This run uses the ASAP7 PDK with modified .lib files. The gates' delay, capacitance and power values were changed, so the results differ from those of the original ASAP7. The other PDK files (.lef, .gds, wire RC) are unchanged.

==> src/rtl/ex_mem_pipe_stage.sv <==
// EX->MEM pipeline register with valid/ready handshake and back-pressure counter.
// Optional one-entry skid buffer selected by macro EX_MEM_SKID_EN: when defined,
// ex_ready is a registered "skid empty" flag and there is no combinational
// mem_ready -> ex_ready path; when undefined, ex_ready = !mem_valid | mem_ready.
module ex_mem_pipe_stage #(
  parameter int XLEN   = 32,
  parameter int RDW    = 5,
  parameter int WBSELW = 2,
  parameter int CNTW   = 16
) (
  input  logic              clk,
  input  logic              rst_n,
  input  logic              flush,
  input  logic              ex_valid,
  output logic              ex_ready,
  input  logic [XLEN-1:0]   ex_alu_res,
  input  logic [XLEN-1:0]   ex_rs2o,
  input  logic [XLEN-1:0]   ex_pcp4,
  input  logic [RDW-1:0]    ex_rdaddr,
  input  logic [WBSELW-1:0] ex_wbsel,
  input  logic              ex_memwr,
  input  logic              ex_regwr,
  output logic              mem_valid,
  input  logic              mem_ready,
  output logic [XLEN-1:0]   mem_alu_res,
  output logic [XLEN-1:0]   mem_rs2o,
  output logic [XLEN-1:0]   mem_pcp4,
  output logic [RDW-1:0]    mem_rdaddr,
  output logic [WBSELW-1:0] mem_wbsel,
  output logic              mem_memwr,
  output logic              mem_regwr,
  output logic [CNTW-1:0]   stall_cnt
);

  localparam int BW = 3*XLEN + RDW + WBSELW + 2;
  localparam logic [CNTW-1:0] CNT_ONE = {{(CNTW-1){1'b0}}, 1'b1};

  logic [BW-1:0] in_bundle;
  logic [BW-1:0] out_q;
  logic          out_valid_q;
  logic          memwr_q;
  logic          regwr_q;
  logic          out_free;
  logic          in_fire;

  assign in_bundle = {ex_alu_res, ex_rs2o, ex_pcp4, ex_rdaddr, ex_wbsel, ex_memwr, ex_regwr};
  assign {mem_alu_res, mem_rs2o, mem_pcp4, mem_rdaddr, mem_wbsel, memwr_q, regwr_q} = out_q;

  // Write enables are gated by valid so a bubble can never write memory or the register file.
  assign mem_valid = out_valid_q;
  assign mem_memwr = out_valid_q & memwr_q;
  assign mem_regwr = out_valid_q & regwr_q;

  assign out_free = !out_valid_q | mem_ready;
  assign in_fire  = ex_valid & ex_ready;

`ifdef EX_MEM_SKID_EN
  logic          skid_valid_q;
  logic [BW-1:0] skid_q;

  assign ex_ready = !skid_valid_q;

  // Output register fed from skid first (older bundle), else from EX; stalled accepts park in skid.
  always_ff @(posedge clk or negedge rst_n) begin
    if (!rst_n) begin
      out_q        <= '0;
      out_valid_q  <= 1'b0;
      skid_q       <= '0;
      skid_valid_q <= 1'b0;
    end else if (flush) begin
      out_valid_q  <= 1'b0;
      skid_valid_q <= 1'b0;
    end else if (out_free) begin
      if (skid_valid_q) begin
        out_q        <= skid_q;
        out_valid_q  <= 1'b1;
        skid_valid_q <= 1'b0;
      end else if (in_fire) begin
        out_q       <= in_bundle;
        out_valid_q <= 1'b1;
      end else begin
        out_valid_q <= 1'b0;
      end
    end else if (in_fire) begin
      skid_q       <= in_bundle;
      skid_valid_q <= 1'b1;
    end
  end
`else
  assign ex_ready = out_free;

  // Output register loads whenever it is free; otherwise all fields hold.
  always_ff @(posedge clk or negedge rst_n) begin
    if (!rst_n) begin
      out_q       <= '0;
      out_valid_q <= 1'b0;
    end else if (flush) begin
      out_valid_q <= 1'b0;
    end else if (out_free) begin
      if (in_fire) begin
        out_q       <= in_bundle;
        out_valid_q <= 1'b1;
      end else begin
        out_valid_q <= 1'b0;
      end
    end
  end
`endif

  // Saturating count of edges where a bundle is present but not consumed.
  always_ff @(posedge clk or negedge rst_n) begin
    if (!rst_n) begin
      stall_cnt <= '0;
    end else if (out_valid_q && !mem_ready && (stall_cnt != '1)) begin
      stall_cnt <= stall_cnt + CNT_ONE;
    end
  end

endmodule

==> config.mk <==
export PLATFORM = asap7
export DESIGN_NAME = ex_mem_pipe_stage
export DESIGN_NICKNAME = d
export VERILOG_FILES = /design/src/rtl/ex_mem_pipe_stage.sv
export SDC_FILE = /design/constraint.sdc
export NUM_CORES = 1
export LEC_CHECK = 0
export BUFFER_PORTS_ARGS = -buffer_cell BUFx2_ASAP7_75t_R
export CAP_MARGIN = 20
export CORE_UTILIZATION = 53
export CORNER = TC
export CTS_BUF_LIST = BUFx2_ASAP7_75t_R
export DETAILED_ROUTE_END_ITERATION = 10
export GPL_TIMING_DRIVEN = 0
export HOLD_SLACK_MARGIN = 8.0
export PLACE_DENSITY_LB_ADDON = 0.12
export RECOVER_POWER = 25
export SYNTH_ARGS = -nofsm -noshare
export SYNTH_HDL_FRONTEND = slang
export SYNTH_SLANG_ARGS = --single-unit
export TC_NLDM_LIB_FILES = /design/modified/asap7sc7p5t_AO_RVT_TT_nldm_211120.lib /design/modified/asap7sc7p5t_INVBUF_RVT_TT_nldm_220122.lib /design/modified/asap7sc7p5t_OA_RVT_TT_nldm_211120.lib /design/modified/asap7sc7p5t_SIMPLE_RVT_TT_nldm_211120.lib /design/modified/asap7sc7p5t_SEQ_RVT_TT_nldm_220123.lib
==> constraint.sdc <==
# times in ps, capacitances in fF
create_clock -name clk -period 270 [get_ports clk]
set_clock_uncertainty 20 [all_clocks]
set_input_delay 40.5 -clock clk [delete_from_list [all_inputs] [get_ports clk]]
set_output_delay 40.5 -clock clk [all_outputs]
set_load 5 [all_outputs]
==> asap7_excerpts/config.mk <==
# From asap7/config.mk (excerpt)
# A value set with ?= is a default, which the design's own settings replace.
export DONT_USE_CELLS          = *x1p*_ASAP7* *xp*_ASAP7*
export DONT_USE_CELLS          += SDF* ICG*
export PLACE_DENSITY ?= 0.60
export MIN_ROUTING_LAYER       ?= M2
export MIN_CLK_ROUTING_LAYER   ?= M4
export MAX_ROUTING_LAYER       ?= M7
==> asap7_excerpts/tech.lef <==
# From asap7/lef/asap7_tech_1x_201209.lef (excerpt)
LAYER M1
  TYPE ROUTING ;
  DIRECTION VERTICAL ;
  PITCH 0.036 ;
  WIDTH 0.018 ;
END M1
LAYER M2
  TYPE ROUTING ;
  DIRECTION HORIZONTAL ;
  WIDTH 0.018 ;
  PITCH 0.045 0.036 ;
END M2
LAYER M3
  TYPE ROUTING ;
  DIRECTION VERTICAL ;
  PITCH 0.036 ;
  WIDTH 0.018 ;
END M3
LAYER M4
  TYPE ROUTING ;
  DIRECTION HORIZONTAL ;
  PITCH 0.048 ;
  WIDTH 0.024 ;
END M4
LAYER M5
  TYPE ROUTING ;
  DIRECTION VERTICAL ;
  PITCH 0.048 ;
  WIDTH 0.024 ;
END M5
LAYER M6
  TYPE ROUTING ;
  DIRECTION HORIZONTAL ;
  PITCH 0.064 ;
  WIDTH 0.032 ;
END M6
LAYER M7
  TYPE ROUTING ;
  DIRECTION VERTICAL ;
  PITCH 0.064 ;
  WIDTH 0.032 ;
  TYPE ROUTING ;
  DIRECTION VERTICAL ;
END M7
# From asap7/lef/asap7sc7p5t_28_R_1x_220121a.lef (excerpt)
SITE asap7sc7p5t
  CLASS CORE ;
  SIZE 0.054 BY 0.270 ;
END asap7sc7p5t
==> asap7_excerpts/setRC.tcl <==
# From asap7/setRC.tcl (excerpt)
# Resistance in kohm and capacitance in fF, per um of wire. Final timing uses extracted values instead.
set_layer_rc -layer M2 -resistance 4.62311E-02 -capacitance 1.84542E-01
set_layer_rc -layer M3 -resistance 3.63251E-02 -capacitance 1.53955E-01
set_layer_rc -layer M4 -resistance 2.03083E-02 -capacitance 1.89434E-01
set_layer_rc -layer M5 -resistance 1.93005E-02 -capacitance 1.71593E-01
set_layer_rc -layer M6 -resistance 1.18619E-02 -capacitance 1.76146E-01
set_layer_rc -layer M7 -resistance 1.25311E-02 -capacitance 1.47030E-01
set_wire_rc -signal -resistance 3.23151E-02 -capacitance 1.73323E-01
set_wire_rc -clock -resistance 5.13971E-02 -capacitance 1.44549E-01
==> asap7_excerpts/modified/cells.lib <==
/* modified .lib (not the original values) */
/* Excerpt of the modified library that the flow read. It holds, for a selection of cell families,
   the type with the most instances after synthesis (run 1). Some cells of the worst setup path
   after layout (run 1) are included. Some of that path's arcs have their delay table, with only the
   index points near the path's slews and loads. Of an arc's conditions, only those that set its
   delay on the path are kept. The other tables are samples, cut to their first index points. Units
   and nominal conditions, the same in each file, are given once. Other cells, attributes and tables
   are omitted. */
/* /design/modified/asap7sc7p5t_AO_RVT_TT_nldm_211120.lib (modified) */
library (asap7sc7p5t_AO_RVT_TT_nldm_211120) {
  delay_model : table_lookup;
  capacitive_load_unit (1,ff);
  leakage_power_unit : "1pW";
  time_unit : "1ps";
  voltage_unit : "1V";
  nom_voltage : 0.7;
  lu_table_template (delay_template_7x7_x1) {
    variable_1 : input_net_transition;
    variable_2 : total_output_net_capacitance;
  }
  power_lut_template (power_template_7x7_x1) {
    variable_1 : input_transition_time;
    variable_2 : total_output_net_capacitance;
  }
  cell (AO21x2_ASAP7_75t_R) {
    area : 0.10206;
    leakage_power () {
      value : 204.18;
    }
    pin (Y) {
      direction : output;
      function : "(A1 * A2) + (B)";
      timing () {
        related_pin : "A1";
        timing_sense : positive_unate;
        timing_type : combinational;
        cell_rise (delay_template_7x7_x1) {
          index_1 ("5, 10");
          index_2 ("1.44, 2.88, 5.76");
          values ( \
            "25.3552, 29.93, 37.8726", \
            "26.7876, 31.3544, 39.2979" \
          );
        }
      }
      internal_power () {
        related_pin : "B";
        when : "(!A1 * !A2)";
        rise_power (power_template_7x7_x1) {
          index_1 ("5, 10, 20");
          index_2 ("1.44, 2.88");
          values ( \
            "0.192657, 0.202247", \
            "0.188548, 0.19769", \
            "0.18175, 0.187947" \
          );
        }
      }
    }
    pin (A1) {
      direction : input;
      capacitance : 0.495142;
    }
    pin (A2) {
      direction : input;
      capacitance : 0.508902;
    }
    pin (B) {
      direction : input;
      capacitance : 0.509477;
    }
  }
}
/* /design/modified/asap7sc7p5t_INVBUF_RVT_TT_nldm_220122.lib (modified) */
library (asap7sc7p5t_INVBUF_RVT_TT_nldm_211120) {
  lu_table_template (delay_template_7x7_x1) {
    variable_1 : input_net_transition;
    variable_2 : total_output_net_capacitance;
  }
  cell (BUFx2_ASAP7_75t_R) {
    area : 0.0729;
    leakage_power () {
      value : 214.189;
    }
    pin (Y) {
      direction : output;
      function : "A";
    }
    pin (A) {
      direction : input;
      capacitance : 0.502222;
    }
  }
  cell (BUFx3_ASAP7_75t_R) {
    area : 0.08748;
    pin (Y) {
      direction : output;
      function : "A";
      timing () {
        related_pin : "A";
        timing_sense : positive_unate;
        timing_type : combinational;
        cell_fall (delay_template_7x7_x1) {
          index_1 ("10, 20");
          index_2 ("1.44, 2.88");
          values ( \
            "21.0828, 23.6514", \
            "25.3259, 27.8719" \
          );
        }
      }
    }
    pin (A) {
      direction : input;
      capacitance : 0.591815;
    }
  }
  cell (BUFx4f_ASAP7_75t_R) {
    area : 0.11664;
    pin (Y) {
      direction : output;
      function : "A";
      timing () {
        related_pin : "A";
        timing_sense : positive_unate;
        timing_type : combinational;
        cell_fall (delay_template_7x7_x1) {
          index_1 ("5, 10, 20");
          index_2 ("2.88, 5.76");
          values ( \
            "20.192, 23.6756", \
            "22.2734, 25.644", \
            "26.3821, 29.8319" \
          );
        }
      }
    }
    pin (A) {
      direction : input;
      capacitance : 0.943939;
    }
  }
  cell (BUFx6f_ASAP7_75t_R) {
    area : 0.1458;
    pin (Y) {
      direction : output;
      function : "A";
      timing () {
        related_pin : "A";
        timing_sense : positive_unate;
        timing_type : combinational;
        cell_fall (delay_template_7x7_x1) {
          index_1 ("20, 40");
          index_2 ("5.76, 11.52");
          values ( \
            "27.0007, 31.3337", \
            "34.0426, 38.5261" \
          );
        }
      }
    }
    pin (A) {
      direction : input;
      capacitance : 1.1307;
    }
  }
  cell (INVx1_ASAP7_75t_R) {
    area : 0.04374;
    leakage_power () {
      value : 90.5511;
    }
    pin (Y) {
      direction : output;
      function : "!A";
      timing () {
        related_pin : "A";
        timing_sense : negative_unate;
        timing_type : combinational;
        cell_rise (delay_template_7x7_x1) {
          index_1 ("5, 10");
          index_2 ("0.72, 1.44");
          values ( \
            "7.39065, 10.5301", \
            "9.30832, 12.429" \
          );
        }
      }
    }
    pin (A) {
      direction : input;
      capacitance : 0.756312;
    }
  }
}
/* /design/modified/asap7sc7p5t_OA_RVT_TT_nldm_211120.lib (modified) */
library (asap7sc7p5t_OA_RVT_TT_nldm_211120) {
  lu_table_template (delay_template_7x7_x1) {
    variable_1 : input_net_transition;
    variable_2 : total_output_net_capacitance;
  }
  cell (OAI22x1_ASAP7_75t_R) {
    area : 0.1458;
    leakage_power () {
      value : 427.544;
    }
    pin (Y) {
      direction : output;
      function : "(!A1 * !A2) + (!B1 * !B2)";
      timing () {
        related_pin : "A1";
        timing_sense : negative_unate;
        timing_type : combinational;
        cell_rise (delay_template_7x7_x1) {
          index_1 ("5, 10");
          index_2 ("0.72, 1.44, 2.88");
          values ( \
            "11.0468, 14.2092, 20.3838", \
            "12.3795, 15.5513, 21.7763" \
          );
        }
      }
    }
    pin (A1) {
      direction : input;
      capacitance : 1.12378;
    }
    pin (A2) {
      direction : input;
      capacitance : 1.26861;
    }
    pin (B1) {
      direction : input;
      capacitance : 1.02769;
    }
    pin (B2) {
      direction : input;
      capacitance : 1.17788;
    }
  }
}
/* /design/modified/asap7sc7p5t_SIMPLE_RVT_TT_nldm_211120.lib (modified) */
library (asap7sc7p5t_SIMPLE_RVT_TT_nldm_211120) {
  lu_table_template (delay_template_7x7_x1) {
    variable_1 : input_net_transition;
    variable_2 : total_output_net_capacitance;
  }
  power_lut_template (power_template_7x7_x1) {
    variable_1 : input_transition_time;
    variable_2 : total_output_net_capacitance;
  }
  cell (AND4x1_ASAP7_75t_R) {
    area : 0.10206;
    leakage_power () {
      value : 108.711;
    }
    pin (Y) {
      direction : output;
      function : "(A * B * C * D)";
      timing () {
        related_pin : "A";
        timing_sense : positive_unate;
        timing_type : combinational;
        cell_rise (delay_template_7x7_x1) {
          index_1 ("5, 10");
          index_2 ("0.72, 1.44, 2.88");
          values ( \
            "29.0578, 33.6092, 41.3111", \
            "30.3032, 34.8935, 42.5387" \
          );
        }
      }
    }
    pin (A) {
      direction : input;
      capacitance : 0.71949;
    }
    pin (B) {
      direction : input;
      capacitance : 0.66855;
    }
    pin (C) {
      direction : input;
      capacitance : 0.664658;
    }
    pin (D) {
      direction : input;
      capacitance : 0.687013;
    }
  }
  cell (NAND2x1_ASAP7_75t_R) {
    area : 0.08748;
    leakage_power () {
      value : 117.694;
    }
    pin (Y) {
      direction : output;
      function : "(!A) + (!B)";
      timing () {
        related_pin : "A";
        timing_sense : negative_unate;
        timing_type : combinational;
        cell_rise (delay_template_7x7_x1) {
          index_1 ("5, 10, 20");
          index_2 ("0.72, 1.44, 2.88");
          values ( \
            "9.44316, 12.1406, 17.4017", \
            "11.0042, 13.7901, 19.0337", \
            "14.3331, 17.0666, 22.3752" \
          );
        }
      }
    }
    pin (A) {
      direction : input;
      capacitance : 0.871361;
    }
    pin (B) {
      direction : input;
      capacitance : 0.871491;
    }
  }
  cell (NOR2x1_ASAP7_75t_R) {
    area : 0.08748;
    leakage_power () {
      value : 141.148;
    }
    pin (Y) {
      direction : output;
      function : "(!A * !B)";
      timing () {
        related_pin : "A";
        timing_sense : negative_unate;
        timing_type : combinational;
        cell_rise (delay_template_7x7_x1) {
          index_1 ("5, 10");
          index_2 ("0.72, 1.44, 2.88");
          values ( \
            "10.4457, 13.6034, 19.8241", \
            "12.138, 15.3206, 21.5736" \
          );
        }
      }
      internal_power () {
        related_pin : "B";
        rise_power (power_template_7x7_x1) {
          index_1 ("5, 10, 20");
          index_2 ("0.72, 1.44, 2.88");
          values ( \
            "0.305629, 0.311618, 0.315922", \
            "0.295939, 0.305156, 0.307712", \
            "0.289286, 0.294197, 0.299653" \
          );
        }
      }
    }
    pin (A) {
      direction : input;
      capacitance : 0.831129;
    }
    pin (B) {
      direction : input;
      capacitance : 0.844259;
    }
  }
  cell (OR3x1_ASAP7_75t_R) {
    area : 0.08748;
    leakage_power () {
      value : 171.889;
    }
    pin (Y) {
      direction : output;
      function : "(A) + (B) + (C)";
    }
    pin (A) {
      direction : input;
      capacitance : 0.591509;
    }
    pin (B) {
      direction : input;
      capacitance : 0.553062;
    }
    pin (C) {
      direction : input;
      capacitance : 0.553348;
    }
  }
  cell (OR4x1_ASAP7_75t_R) {
    area : 0.10206;
    pin (Y) {
      direction : output;
      function : "(A) + (B) + (C) + (D)";
      timing () {
        related_pin : "B";
        timing_sense : positive_unate;
        timing_type : combinational;
        cell_fall (delay_template_7x7_x1) {
          index_1 ("20, 40");
          index_2 ("2.88, 5.76");
          values ( \
            "37.1129, 45.6178", \
            "40.7068, 49.2022" \
          );
        }
      }
      timing () {
        related_pin : "C";
        timing_sense : positive_unate;
        timing_type : combinational;
        cell_fall (delay_template_7x7_x1) {
          index_1 ("10, 20");
          index_2 ("1.44, 2.88");
          values ( \
            "31.6415, 36.7287", \
            "33.2098, 38.2832" \
          );
        }
      }
    }
    pin (A) {
      direction : input;
      capacitance : 0.596175;
    }
    pin (B) {
      direction : input;
      capacitance : 0.551855;
    }
    pin (C) {
      direction : input;
      capacitance : 0.547777;
    }
    pin (D) {
      direction : input;
      capacitance : 0.567232;
    }
  }
  cell (TIEHIx1_ASAP7_75t_R) {
    area : 0.04374;
    leakage_power () {
      value : 1.11358;
    }
    pin (H) {
      direction : output;
      function : "1";
    }
  }
  cell (XNOR2x1_ASAP7_75t_R) {
    area : 0.17496;
    pin (Y) {
      direction : output;
      function : "(A * B) + (!A * !B)";
      timing () {
        related_pin : "B";
        timing_sense : negative_unate;
        timing_type : combinational;
        when : "!A";
        cell_rise (delay_template_7x7_x1) {
          index_1 ("10, 20");
          index_2 ("0.72, 1.44");
          values ( \
            "13.8034, 17.314", \
            "16.7678, 20.5184" \
          );
        }
      }
    }
    pin (A) {
      direction : input;
      capacitance : 1.82347;
    }
    pin (B) {
      direction : input;
      capacitance : 1.81962;
    }
  }
  cell (XNOR2x2_ASAP7_75t_R) {
    area : 0.16038;
    leakage_power () {
      value : 383.19;
    }
    pin (Y) {
      direction : output;
      function : "(A * B) + (!A * !B)";
    }
    pin (A) {
      direction : input;
      capacitance : 1.16719;
    }
    pin (B) {
      direction : input;
      capacitance : 1.12842;
    }
  }
}
/* /design/modified/asap7sc7p5t_SEQ_RVT_TT_nldm_220123.lib (modified) */
library (asap7sc7p5t_SEQ_RVT_TT_nldm_220123) {
  lu_table_template (delay_template_7x7) {
    variable_1 : input_net_transition;
    variable_2 : total_output_net_capacitance;
  }
  power_lut_template (passive_power_template_7x1) {
    variable_1 : input_transition_time;
  }
  cell (DFFASRHQNx1_ASAP7_75t_R) {
    area : 0.37908;
    leakage_power () {
      value : 326.067;
    }
    pin (QN) {
      direction : output;
      function : "IQN";
      timing () {
        related_pin : "CLK";
        timing_sense : non_unate;
        timing_type : rising_edge;
        cell_fall (delay_template_7x7) {
          index_1 ("40, 80");
          index_2 ("0.72, 1.44, 2.88");
          values ( \
            "51.6954, 56.4832, 63.9386", \
            "58.4185, 63.2221, 70.6797" \
          );
        }
      }
    }
    pin (CLK) {
      direction : input;
      capacitance : 0.518447;
      internal_power () {
        when : "(!D * !RESETN * !SETN * !QN)";
        rise_power (passive_power_template_7x1) {
          index_1 ("5, 10");
          values ( \
            "0.234972, 0.232415" \
          );
        }
      }
    }
    pin (D) {
      direction : input;
      capacitance : 0.62908;
    }
    pin (RESETN) {
      direction : input;
      capacitance : 0.828565;
    }
    pin (SETN) {
      direction : input;
      capacitance : 1.20898;
    }
    ff (IQN,IQNN) {
      clear : "!SETN";
      clocked_on : "CLK";
      next_state : "!D";
      preset : "!RESETN";
    }
  }
}
The following results are with the modified .lib, not the original.
**Cells and area after synthesis (run 1), for the excerpt's cell types**

Instances and area:

| cell type | number | total area (sq um) |
|---|---|---|
| INVx1 | 124 | 5.424 |
| DFFASRHQNx1 | 122 | 46.248 |
| NOR2x1 | 109 | 9.535 |
| BUFx2 | 104 | 7.582 |
| AO21x2 | 100 | 10.206 |
| OR3x1 | 11 | 0.962 |
| BUFx3 | 10 | 0.875 |
| XNOR2x2 | 9 | 1.443 |
| OR4x1 | 7 | 0.714 |
| XNOR2x1 | 3 | 0.525 |
| BUFx6f | 2 | 0.292 |
| NAND2x1 | 2 | 0.175 |
| OAI22x1 | 1 | 0.146 |
| BUFx4f | 1 | 0.117 |
| AND4x1 | 1 | 0.102 |
| TIEHIx1 | 1 | 0.044 |
| other types (10) | 31 | 5.147 |
| total | 638 | 89.536 |

**Slew, load and delay along the final worst setup path (run 1)**

Loads are pin plus wire capacitance. Wire resistance can move a delay away from a plain table lookup.

- Kind: reg-to-reg
- Launch clock arrival: 97.5 ps

Arcs:

| cell type | pins | edge in and out | input wire delay (ps) | input transition (ps) | output load (fF) | arc delay (ps) |
|---|---|---|---|---|---|---|
| DFFASRHQNx1 | CLK -> QN | rise -> fall | 0.0 | 41.1 | 1.14 | 54.7 |
| BUFx6f | A -> Y | fall -> fall | 0.0 | 20.3 | 6.95 | 27.6 |
| BUFx3 | A -> Y | fall -> fall | 0.9 | 15.5 | 1.21 | 23.0 |
| BUFx4f | A -> Y | fall -> fall | 0.1 | 8.7 | 2.74 | 21.5 |
| OR4x1 | C -> Y | fall -> fall | 0.1 | 10.7 | 2.48 | 35.2 |
| OR4x1 | B -> Y | fall -> fall | 0.4 | 20.8 | 5.25 | 43.7 |
| OR4x2 | A -> Y | fall -> fall | 0.8 | 36.2 | 2.01 | 38.5 |
| XNOR2x1 | B -> Y | fall -> rise | 0.2 | 14.9 | 1.02 | 16.8 |

- Data arrival time: 361.2 ps
- Required time: 330.2 ps
- Path slack: -31.0 ps

The following results are with the modified .lib, not the original.
==> summary.log, run 1 <==
INFO  synthesis      cells_after_synth=638
INFO  synthesis      synth_sequential_area_ratio=51.7%
INFO  min_path       holdCritPathClass=in -> reg
INFO  worst_setup_path critPathTopFamily=simple AND/OR/NAND/NOR gates
INFO  synthesis      postSynthRegisterBits=122
INFO  synthesis      most_frequent_cell_after_synthesis=INVx1
INFO  final_layout   filler_cells=194
INFO  synthesis      yosysUniqueCellTypes=26
INFO  grt            tot_gr_track_use=15.3%
INFO  final_layout   post_route_cells_drive_above_1_share=66.7%
INFO  power          p_seq_share=28.0%
INFO  clock_network  cts-root-to-sink-buffers=2
INFO  power          peakVddDrop=4.90mV
INFO  timing         period_share=111%
INFO  final_layout   layout.area.seq=46.2um2
INFO  clock_network  clockRootBuffer=BUFx2
INFO  timing         unrepaired_setup_endpoints_after_global_routing=yes
INFO  synthesis      postSynth.topFlopCell=DFFASRHQNx1
INFO  worst_setup_path rr_worst_depth=7
INFO  min_path       worstHoldEndpoint=out_q[69]
INFO  power          intPower=1.26mW
INFO  worst_setup_path critical_path.cell_chain=BUFx6f -> BUFx3 -> BUFx4f -> OR4x1 -> OR4x1 -> OR4x2 -> XNOR2x1
INFO  worst_setup_path crit_slowest_cell=DFFASRHQNx1
INFO  final_layout   multi_input_comb_area=26.4um2
INFO  clock_network  clk_pin_slew_worst_paths=43ps
INFO  final_layout   n_antenna_cell=0
INFO  power          power_density=12800mW/mm2
INFO  timing         setup_ws=-31.0ps
INFO  floorplanning  die_height=15.0um
INFO  worst_setup_path setup.worst_path.start_class=register
INFO  timing         timing.final.hold_violations=0
INFO  route          wl_m3=2.10mm
INFO  timing         tightestPinTransition=249ps
INFO  place          io_buffers=232
INFO  clock_network  cts_tree=done
INFO  synthesis      share_of_flip_flops_with_an_asynchronous_set_or_reset_after_synthesis=100%
INFO  final_layout   final_cell_count_no_fill=1545
INFO  power          relative_contribution_of_the_clock_network_to_total_power=15.4%
INFO  run            max-cap-violations=0
INFO  outcome        violated_checks=setup timing
INFO  route          drc=0
INFO  synthesis      synth_largest_area_cell=DFFASRHQNx1
INFO  synthesis      avgSynthCellArea=0.140um2
INFO  min_path       min-delay-start=ex_rs2o[28]
INFO  route          routed_len_inst=2.54um
INFO  worst_setup_path critPathMaxFanout=6
INFO  worst_setup_path timing.setup.critical_path_class=reg -> reg
INFO  worst_setup_path worstReg2RegStart=mem_valid
INFO  worst_setup_path timing.critical_path.mode_cell=OR4x1
INFO  power          leakage=200nW
INFO  final_layout   area_growth_syn_to_layout=78.9%
INFO  place          place.detailed.hpwl=1.41mm
INFO  power          combPwrFrac=56.6%
INFO  grt            wire_length_of_the_first_global_routing_pass=4.32mm
INFO  floorplanning  top_level_ports=233
INFO  outcome        status=complete, but fails checks
INFO  route          antenna_violating_nets_post_route=0
INFO  synthesis      synthesis.yosys.warnings=1
INFO  worst_setup_path timing.critical_path.to_type=register
INFO  route          m4RoutedLength=610um
INFO  place          place_inst=1088
INFO  route          wirelength_m2=958um
INFO  route          initialDrtViolationCount=214
INFO  clock_network  cts_bufs_inserted=17
INFO  place          dpl_worst_slack=14.4ps
INFO  worst_setup_path reg2reg_to=stall_cnt[14]
INFO  min_path       timing.hold.worst_path_depth=5
INFO  timing         report.final.setup_viol=79
INFO  timing         max_slew_margin=22.2%
INFO  floorplanning  dieWidth=15.0um
INFO  place          gpl.final_weighted_congestion=0.570
INFO  floorplanning  placement_rows=47
INFO  timing         final_critical_delay_including_setup_and_external_delays=301ps
INFO  clock_network  h-tree-depth=4
INFO  route          routed_via_density=6.55
INFO  worst_setup_path worst-r2r-setup-slack=-31ps
INFO  synthesis      post_synth_main_area_contributors=DFFASRHQNx1 (52%), AO21x2 (11%), NOR2x1 (11%)
INFO  worst_setup_path critical-path-max-stage-delay=55ps
INFO  timing         fmax=3320MHz
INFO  floorplanning  initial_utilization=54.4%
INFO  worst_setup_path worstPathArrival=361ps
INFO  synthesis      synth.top_cells.by_count=INVx1 (124), DFFASRHQNx1 (122), NOR2x1 (109)
INFO  final_layout   layout.nets=1550
INFO  grt            overflow=0
INFO  synthesis      netlist.area_leader.share=51.7%
INFO  route          number_of_vias_in_the_routed_layout=10100
INFO  route          drt_wl_total=3.92mm
INFO  worst_setup_path critical_path.n_buffers_inverters=3
INFO  floorplanning  die_area=225um2
INFO  worst_setup_path cp_data_required_time=330ps
INFO  clock_network  clock_latency=98ps
INFO  route          drt_first_pass_iters=4
INFO  grt            first_global_vias=8418
INFO  clock_network  numClockSinks=122
INFO  power          power.switching=788uW
INFO  grt            grt_max_degree=40
INFO  timing         timing_max_transition_violations_final=0
INFO  synthesis      synthesis.area=89.5um2
INFO  floorplanning  core_area=164um2
INFO  power          p_sw_share=38.5%
-- placed cells by master (no fill, tap or decap), types with 3 or more instances in the layout --
master       synthesis  layout
DFFASRHQNx1        122     122
TIEHIx1              1     122
NOR2x2               0       5
BUFx2              104     515
OR3x1               11      11
XNOR2x2              9       9
AO21x1               8       8
BUFx12f             11      11
BUFx3               10     156
NOR2x1             109     104
XNOR2x1              3       3
AO21x2             100     100
BUFx6f               2     121
INVx2                0      32
OR2x2                3       3
INVx1              124      99
BUFx4f               1       7
OR4x1                7       7
-- worst min-delay path, delay by kind of cell --
kind / cells / cell delay [ps]
AOI/OAI and AO/OA: 1 / 29
buffers and inverters: 4 / 79
-- how the worst max path moves through the flow --
stage	startpoint	endpoint	slack, ps	cells past startpoint
2_1_floorplan	stall_cnt[12]	stall_cnt[3]	26	5
3_3_place_gp	rst_n	out_q[26]	-71	1
3_5_place_dp	stall_cnt[12]	stall_cnt[3]	14	5
4_1_cts	mem_valid	ex_ready	-19	4
5_1_grt	mem_valid	ex_ready	-39	4
6_report	mem_valid	stall_cnt[14]	-31	7
-- state kept, by name, summed over array words and instances, names as in the netlist --
register	flops
out_q	105
stall_cnt	16
mem_valid	1
-- routing by layer --
metal	vias to the layer above	global-route usage (%)	part of all wire [%]
M4	231	5.43	16
M6	0	0	0
M5	0	5.76	6.3
M3	1431	33.7	54
M7	-	0	0
M2	5168	29.6	24
M1	3297	-	-
-- metrics by stage --
stage	power (mW)	TNS (ps)	hold WS, ps	instance area, um2	util [%]
3_5_place_dp	1.29	0	29.0	116	70.3
2_1_floorplan	1.10	0	3.15	94.8	-
3_3_place_gp	1.28	-8019	29.8	114	69.6
6_report	2.05	-545	12.5	160	97.4
5_1_grt	2.08	-1277	4.89	160	97.4
4_1_cts	1.86	-54.7	-7.90	148	90.3
-- cells by family after synthesis --
logic type / after synthesis / synth area share [%]
DFF: 122 / 51.7
buffers and inverters: 252 / 19.2
xor gates and xnor gates: 12 / 2.20
and+or+nand+nor: 137 / 13.8
AOI/OAI and AO/OA: 114 / 13.1
other: 1 / 0.0489
-- power groups by stage --
stage / clock, mW / combinational, mW / sequential [mW]
after CTS: 0.296 / 1.01 / 0.550
after floorplan: 0 / 0.524 / 0.571
after global placement: 0 / 0.701 / 0.581
after detailed placement: 0 / 0.711 / 0.580
final: 0.316 / 1.16 / 0.573
after global routing: 0.326 / 1.18 / 0.574
-- layout make-up --
| type | count | share of cell area [%] |
|---|---|---|
| Sequential cell | 122 | 28.9 |
| Clock inverter | 7 | 0.209 |
| Inverter | 124 | 3.66 |
| Tie cell | 122 | 3.33 |
| Buffer | 25 | 2.74 |
| Timing Repair Buffer | 765 | 42.0 |
| Clock buffer | 23 | 1.05 |
| Multi-Input combinational cell | 263 | 16.5 |
| Tap cell | 94 | 1.71 |
-- what timing repair did --
| action | 4_1_cts | 5_1_grt |
|---|---|---|
| setup buffers | 100 | 46 |
| endpoints found under the setup margin | 122 | 151 |
| pin swaps | 3 | 9 |
| hold endpoints to repair | 169 | 106 |
| hold buffers | 239 | 142 |
| gates cloned | 0 | 3 |
| gates resized for setup | 280 | 116 |
Power figures use the tool's default switching activity.
==> run 2, diff against run 1 <==
--- a/config.mk
+++ b/config.mk
@@ -12,8 +12,8 @@
 export CTS_BUF_LIST = BUFx2_ASAP7_75t_R
 export DETAILED_ROUTE_END_ITERATION = 10
 export GPL_TIMING_DRIVEN = 0
-export HOLD_SLACK_MARGIN = 8.0
-export PLACE_DENSITY_LB_ADDON = 0.12
+export HOLD_SLACK_MARGIN = 3.0
+export PLACE_DENSITY = 0.94
 export RECOVER_POWER = 25
 export SYNTH_ARGS = -nofsm -noshare
 export SYNTH_HDL_FRONTEND = slang
The following results are with the modified .lib, not the original.
==> run 2 against run 1 <==
The flow now stops in global routing (5_1_grt). Synthesized area did not move. Synthesized cell count stayed put.
==> summary.log, run 2 <==
INFO  outcome        status=did not finish
INFO  outcome        lastStage=global routing (5_1_grt)
INFO  outcome        first-error=[ERROR DPL-0033] detailed placement checks failed during check placement.
INFO  synthesis      share_of_flip_flops_with_an_asynchronous_set_or_reset_after_synthesis=100%
INFO  clock_network  clockRootBuffer=BUFx2
INFO  floorplanning  initial_utilization=54.4%
INFO  floorplanning  dieWidth=15.0um
INFO  place          place.detailed.hpwl=1.51mm
INFO  synthesis      synth.top_cells.by_count=INVx1 (124), DFFASRHQNx1 (122), NOR2x1 (109)
INFO  synthesis      most_frequent_cell_after_synthesis=INVx1
INFO  floorplanning  die_height=15.0um
INFO  clock_network  h-tree-depth=4
INFO  timing         timing.grt.repair.worst_endpoint=ex_ready
INFO  timing         worst-ep-kind=primary output
INFO  clock_network  cts_bufs_inserted=17
INFO  synthesis      yosysUniqueCellTypes=26
INFO  floorplanning  placement_rows=47
INFO  synthesis      avgSynthCellArea=0.140um2
INFO  synthesis      cells_after_synth=638
INFO  synthesis      synth_largest_area_cell=DFFASRHQNx1
INFO  synthesis      netlist.area_leader.share=51.7%
INFO  synthesis      synthesis.yosys.warnings=1
INFO  synthesis      synthesis.area=89.5um2
INFO  place          io_buffers=232
INFO  grt            grt_max_degree=38
INFO  floorplanning  top_level_ports=233
INFO  synthesis      postSynth.topFlopCell=DFFASRHQNx1
INFO  clock_network  numClockSinks=122
INFO  synthesis      synth_sequential_area_ratio=51.7%
INFO  synthesis      post_synth_main_area_contributors=DFFASRHQNx1 (52%), AO21x2 (11%), NOR2x1 (11%)
INFO  synthesis      postSynthRegisterBits=122
INFO  place          gpl.final_weighted_congestion=0.572
INFO  clock_network  cts-root-to-sink-buffers=2
run 2: cell counts after synthesis:
No cell type changed its count.
run 2: what timing repair did:
action | in CTS
endpoints found under the hold margin | 201
hold buffers | 230
gates cloned | 5
endpoints found under the setup margin | 123
pin swaps | 5
resized for setup | 353
setup buffers | 111
run 2: cell families after synthesis:
group	after synthesis	share of synthesized area (%)
buffers and inverters	252	19.2
and+or+nand+nor	137	13.8
DFF	122	51.7
AOI/OAI and AO/OA	114	13.1
xor gates and xnor gates	12	2.20
other	1	0.0489
run 2: metrics by stage:
| step | area, um2 | instances | utilization (%) | TNS, ps | setup WS [ps] |
|---|---|---|---|---|---|
| 3_5_place_dp | 116 | 1088 | 70.4 | 0 | 8.96 |
| 2_1_floorplan | 94.8 | 759 | - | 0 | 26.2 |
| 3_3_place_gp | 114 | 1085 | 69.6 | -7601 | -67.0 |
| 4_1_cts | 147 | 1377 | 89.4 | -1657 | -20.1 |
==> run 3, diff against run 2 <==
--- a/config.mk
+++ b/config.mk
@@ -7,13 +7,11 @@
 export LEC_CHECK = 0
 export BUFFER_PORTS_ARGS = -buffer_cell BUFx2_ASAP7_75t_R
 export CAP_MARGIN = 20
-export CORE_UTILIZATION = 53
+export CORE_UTILIZATION = 40
 export CORNER = TC
-export CTS_BUF_LIST = BUFx2_ASAP7_75t_R
 export DETAILED_ROUTE_END_ITERATION = 10
 export GPL_TIMING_DRIVEN = 0
-export HOLD_SLACK_MARGIN = 3.0
-export PLACE_DENSITY = 0.94
+export PLACE_DENSITY_LB_ADDON = 0.15
 export RECOVER_POWER = 25
 export SYNTH_ARGS = -nofsm -noshare
 export SYNTH_HDL_FRONTEND = slang
The following results are with the modified .lib, not the original.
==> run 3 against run 2 <==
The flow now finishes, with violations (slew limit, setup timing).
==> summary.log, run 3 (same netlist as run 1, synthesis figures left out) <==
INFO  timing         timing_max_transition_violations_final=13
INFO  timing         report.final.setup_viol=110
INFO  min_path       timing.hold.worst_path_depth=5
INFO  power          power_density=14000mW/mm2
INFO  worst_setup_path cp_data_required_time=327ps
INFO  final_layout   final_cell_mix=BUFx2 (440), BUFx3 (130), DFFASRHQNx1 (122), TIEHIx1 (122)
INFO  power          leakage=195nW
INFO  floorplanning  placement_rows=55
INFO  grt            overflow=0
INFO  place          dpl-instance-area=116um2
INFO  final_layout   area_growth_syn_to_layout=74.6%
INFO  timing         final_critical_delay_including_setup_and_external_delays=288ps
INFO  route          antenna_violating_nets_post_route=0
INFO  timing         timing.final.hold_violations=0
INFO  worst_setup_path timing.critical_path.to_type=register
INFO  floorplanning  core_area=221um2
INFO  route          drt_first_pass_iters=5
INFO  power          peakVddDrop=5.14mV
INFO  clock_network  h-tree-depth=4
INFO  clock_network  clk_pin_slew_worst_paths=18ps
INFO  place          dpl_worst_slack=12.9ps
INFO  timing         fmax=3480MHz
INFO  clock_network  cts-root-to-sink-buffers=2
INFO  grt            tot_gr_track_use=9.72%
INFO  worst_setup_path setup.worst_path.start_class=register
INFO  clock_network  clockRootBuffer=BUFx4
INFO  route          routed_via_density=5.51
INFO  place          place_inst=1103
INFO  place          gpl.final_weighted_congestion=0.537
INFO  final_layout   final_cell_count_no_fill=1478
INFO  timing         tightestPinTransition=322ps
INFO  timing         hold-worst-slack=15.5ps
INFO  route          initialDrtViolationCount=99
INFO  floorplanning  die_height=17.0um
INFO  final_layout   final_area=156um2
INFO  timing         setup_tns_after_final_layout=-1403ps
INFO  place          io_buffers=232
INFO  route          drt_wl_total=2.49mm
INFO  timing         setup_ws=-17.5ps
INFO  floorplanning  die_area=288um2
INFO  final_layout   largest_register_ffs=105
INFO  final_layout   multi_input_comb_area=26.7um2
INFO  timing         unrepaired_setup_endpoints_after_global_routing=yes
INFO  worst_setup_path rr_worst_depth=7
INFO  final_layout   post_route_cells_drive_above_1_share=64.0%
INFO  final_layout   final_core_utilization=70.6%
INFO  place          place.detailed.hpwl=1.43mm
INFO  route          number_of_vias_in_the_routed_layout=8139
INFO  run            max-cap-violations=0
INFO  floorplanning  dieWidth=17.0um
INFO  min_path       holdCritPathClass=in -> reg
INFO  floorplanning  initial_utilization=40.5%
INFO  clock_network  numClockSinks=122
INFO  power          power.total=2.18mW
INFO  floorplanning  top_level_ports=233
INFO  final_layout   layout.nets=1465
INFO  worst_setup_path critPathMaxFanout=10
INFO  final_layout   largest-register=out_q
INFO  timing         period_share=106%
INFO  route          drc=0
INFO  grt            grt_max_degree=56
INFO  clock_network  clock_latency=95ps
INFO  worst_setup_path timing.setup.critical_path_class=reg -> reg
INFO  final_layout   leading_cell_type_in_the_layout_fill_and_taps_excluded=BUFx2
INFO  grt            wire_length_of_the_first_global_routing_pass=3.59mm
INFO  final_layout   filler_cells=1059
INFO  final_layout   layout.area.seq=46.2um2
INFO  clock_network  cts_bufs_inserted=17
INFO  timing         max_slew_margin=-0.557%
INFO  worst_setup_path worstPathArrival=345ps
INFO  final_layout   n_antenna_cell=0
INFO  route          routed_len_inst=1.69um
INFO  grt            first_global_vias=7785
INFO  outcome        violated_checks=slew limit, setup timing
INFO  clock_network  cts_tree=done
INFO  outcome        status=complete, but fails checks
-- run 3: path summary, 6_finish.rpt --
path	from	to	slack, ps
max in group asynchronous	rst_n	out_q[21]	78
min in group asynchronous	rst_n	out_q[81]	26
setup / recovery	mem_valid	out_q[14]	-18
setup reg to reg	mem_valid	out_q[14]	-18
hold / removal	ex_alu_res[24]	out_q[97]	16
hold reg to reg	stall_cnt[4]	stall_cnt[4]	49
-- run 3: cell type report --
type                    count  area share, %
repair buffers            680           38.6
flip-flops and latches    122           29.6
multi-input cells         263           17.1
inverters                 124           3.55
tie cells                 122           3.41
plain buffers              25           2.80
clock buffers              20           2.35
well taps                 110           2.05
clock inverters            12          0.560
-- run 3: worst max-delay path: stages, from the launching register on --
cell,delay (ps)
DFFASRHQNx1,50
BUFx6f,28
BUFx6f,21
OA211x2,48
BUFx12f,36
BUFx12f,28
NOR2x1,14
AO21x2,22
-- run 3: timing repair --
item / CTS / global route
hold buffers: 242 / 84
hold endpoints to repair: 229 / 84
gates resized for setup: 203 / 173
setup endpoints to repair: 119 / 215
pin swaps: 1 / 2
setup buffers: 86 / 30
cloned: 0 / 4
-- run 3: metal layers --
layer / global-route usage, % / share of wire (%) / wire length, um
M7: 0 / 0 / 0
M6: 0 / 0 / 0
M5: 3.60 / 5.3 / 131
M4: 3.60 / 11 / 272
M3: 20.1 / 51 / 1260
M2: 20.3 / 33 / 826
-- run 3: report_power, final --
part,internal [mW],total (mW),switching (mW)
Sequential,0.494,0.559,0.0651
Combinational,0.607,1.04,0.432
Clock,0.340,0.585,0.245
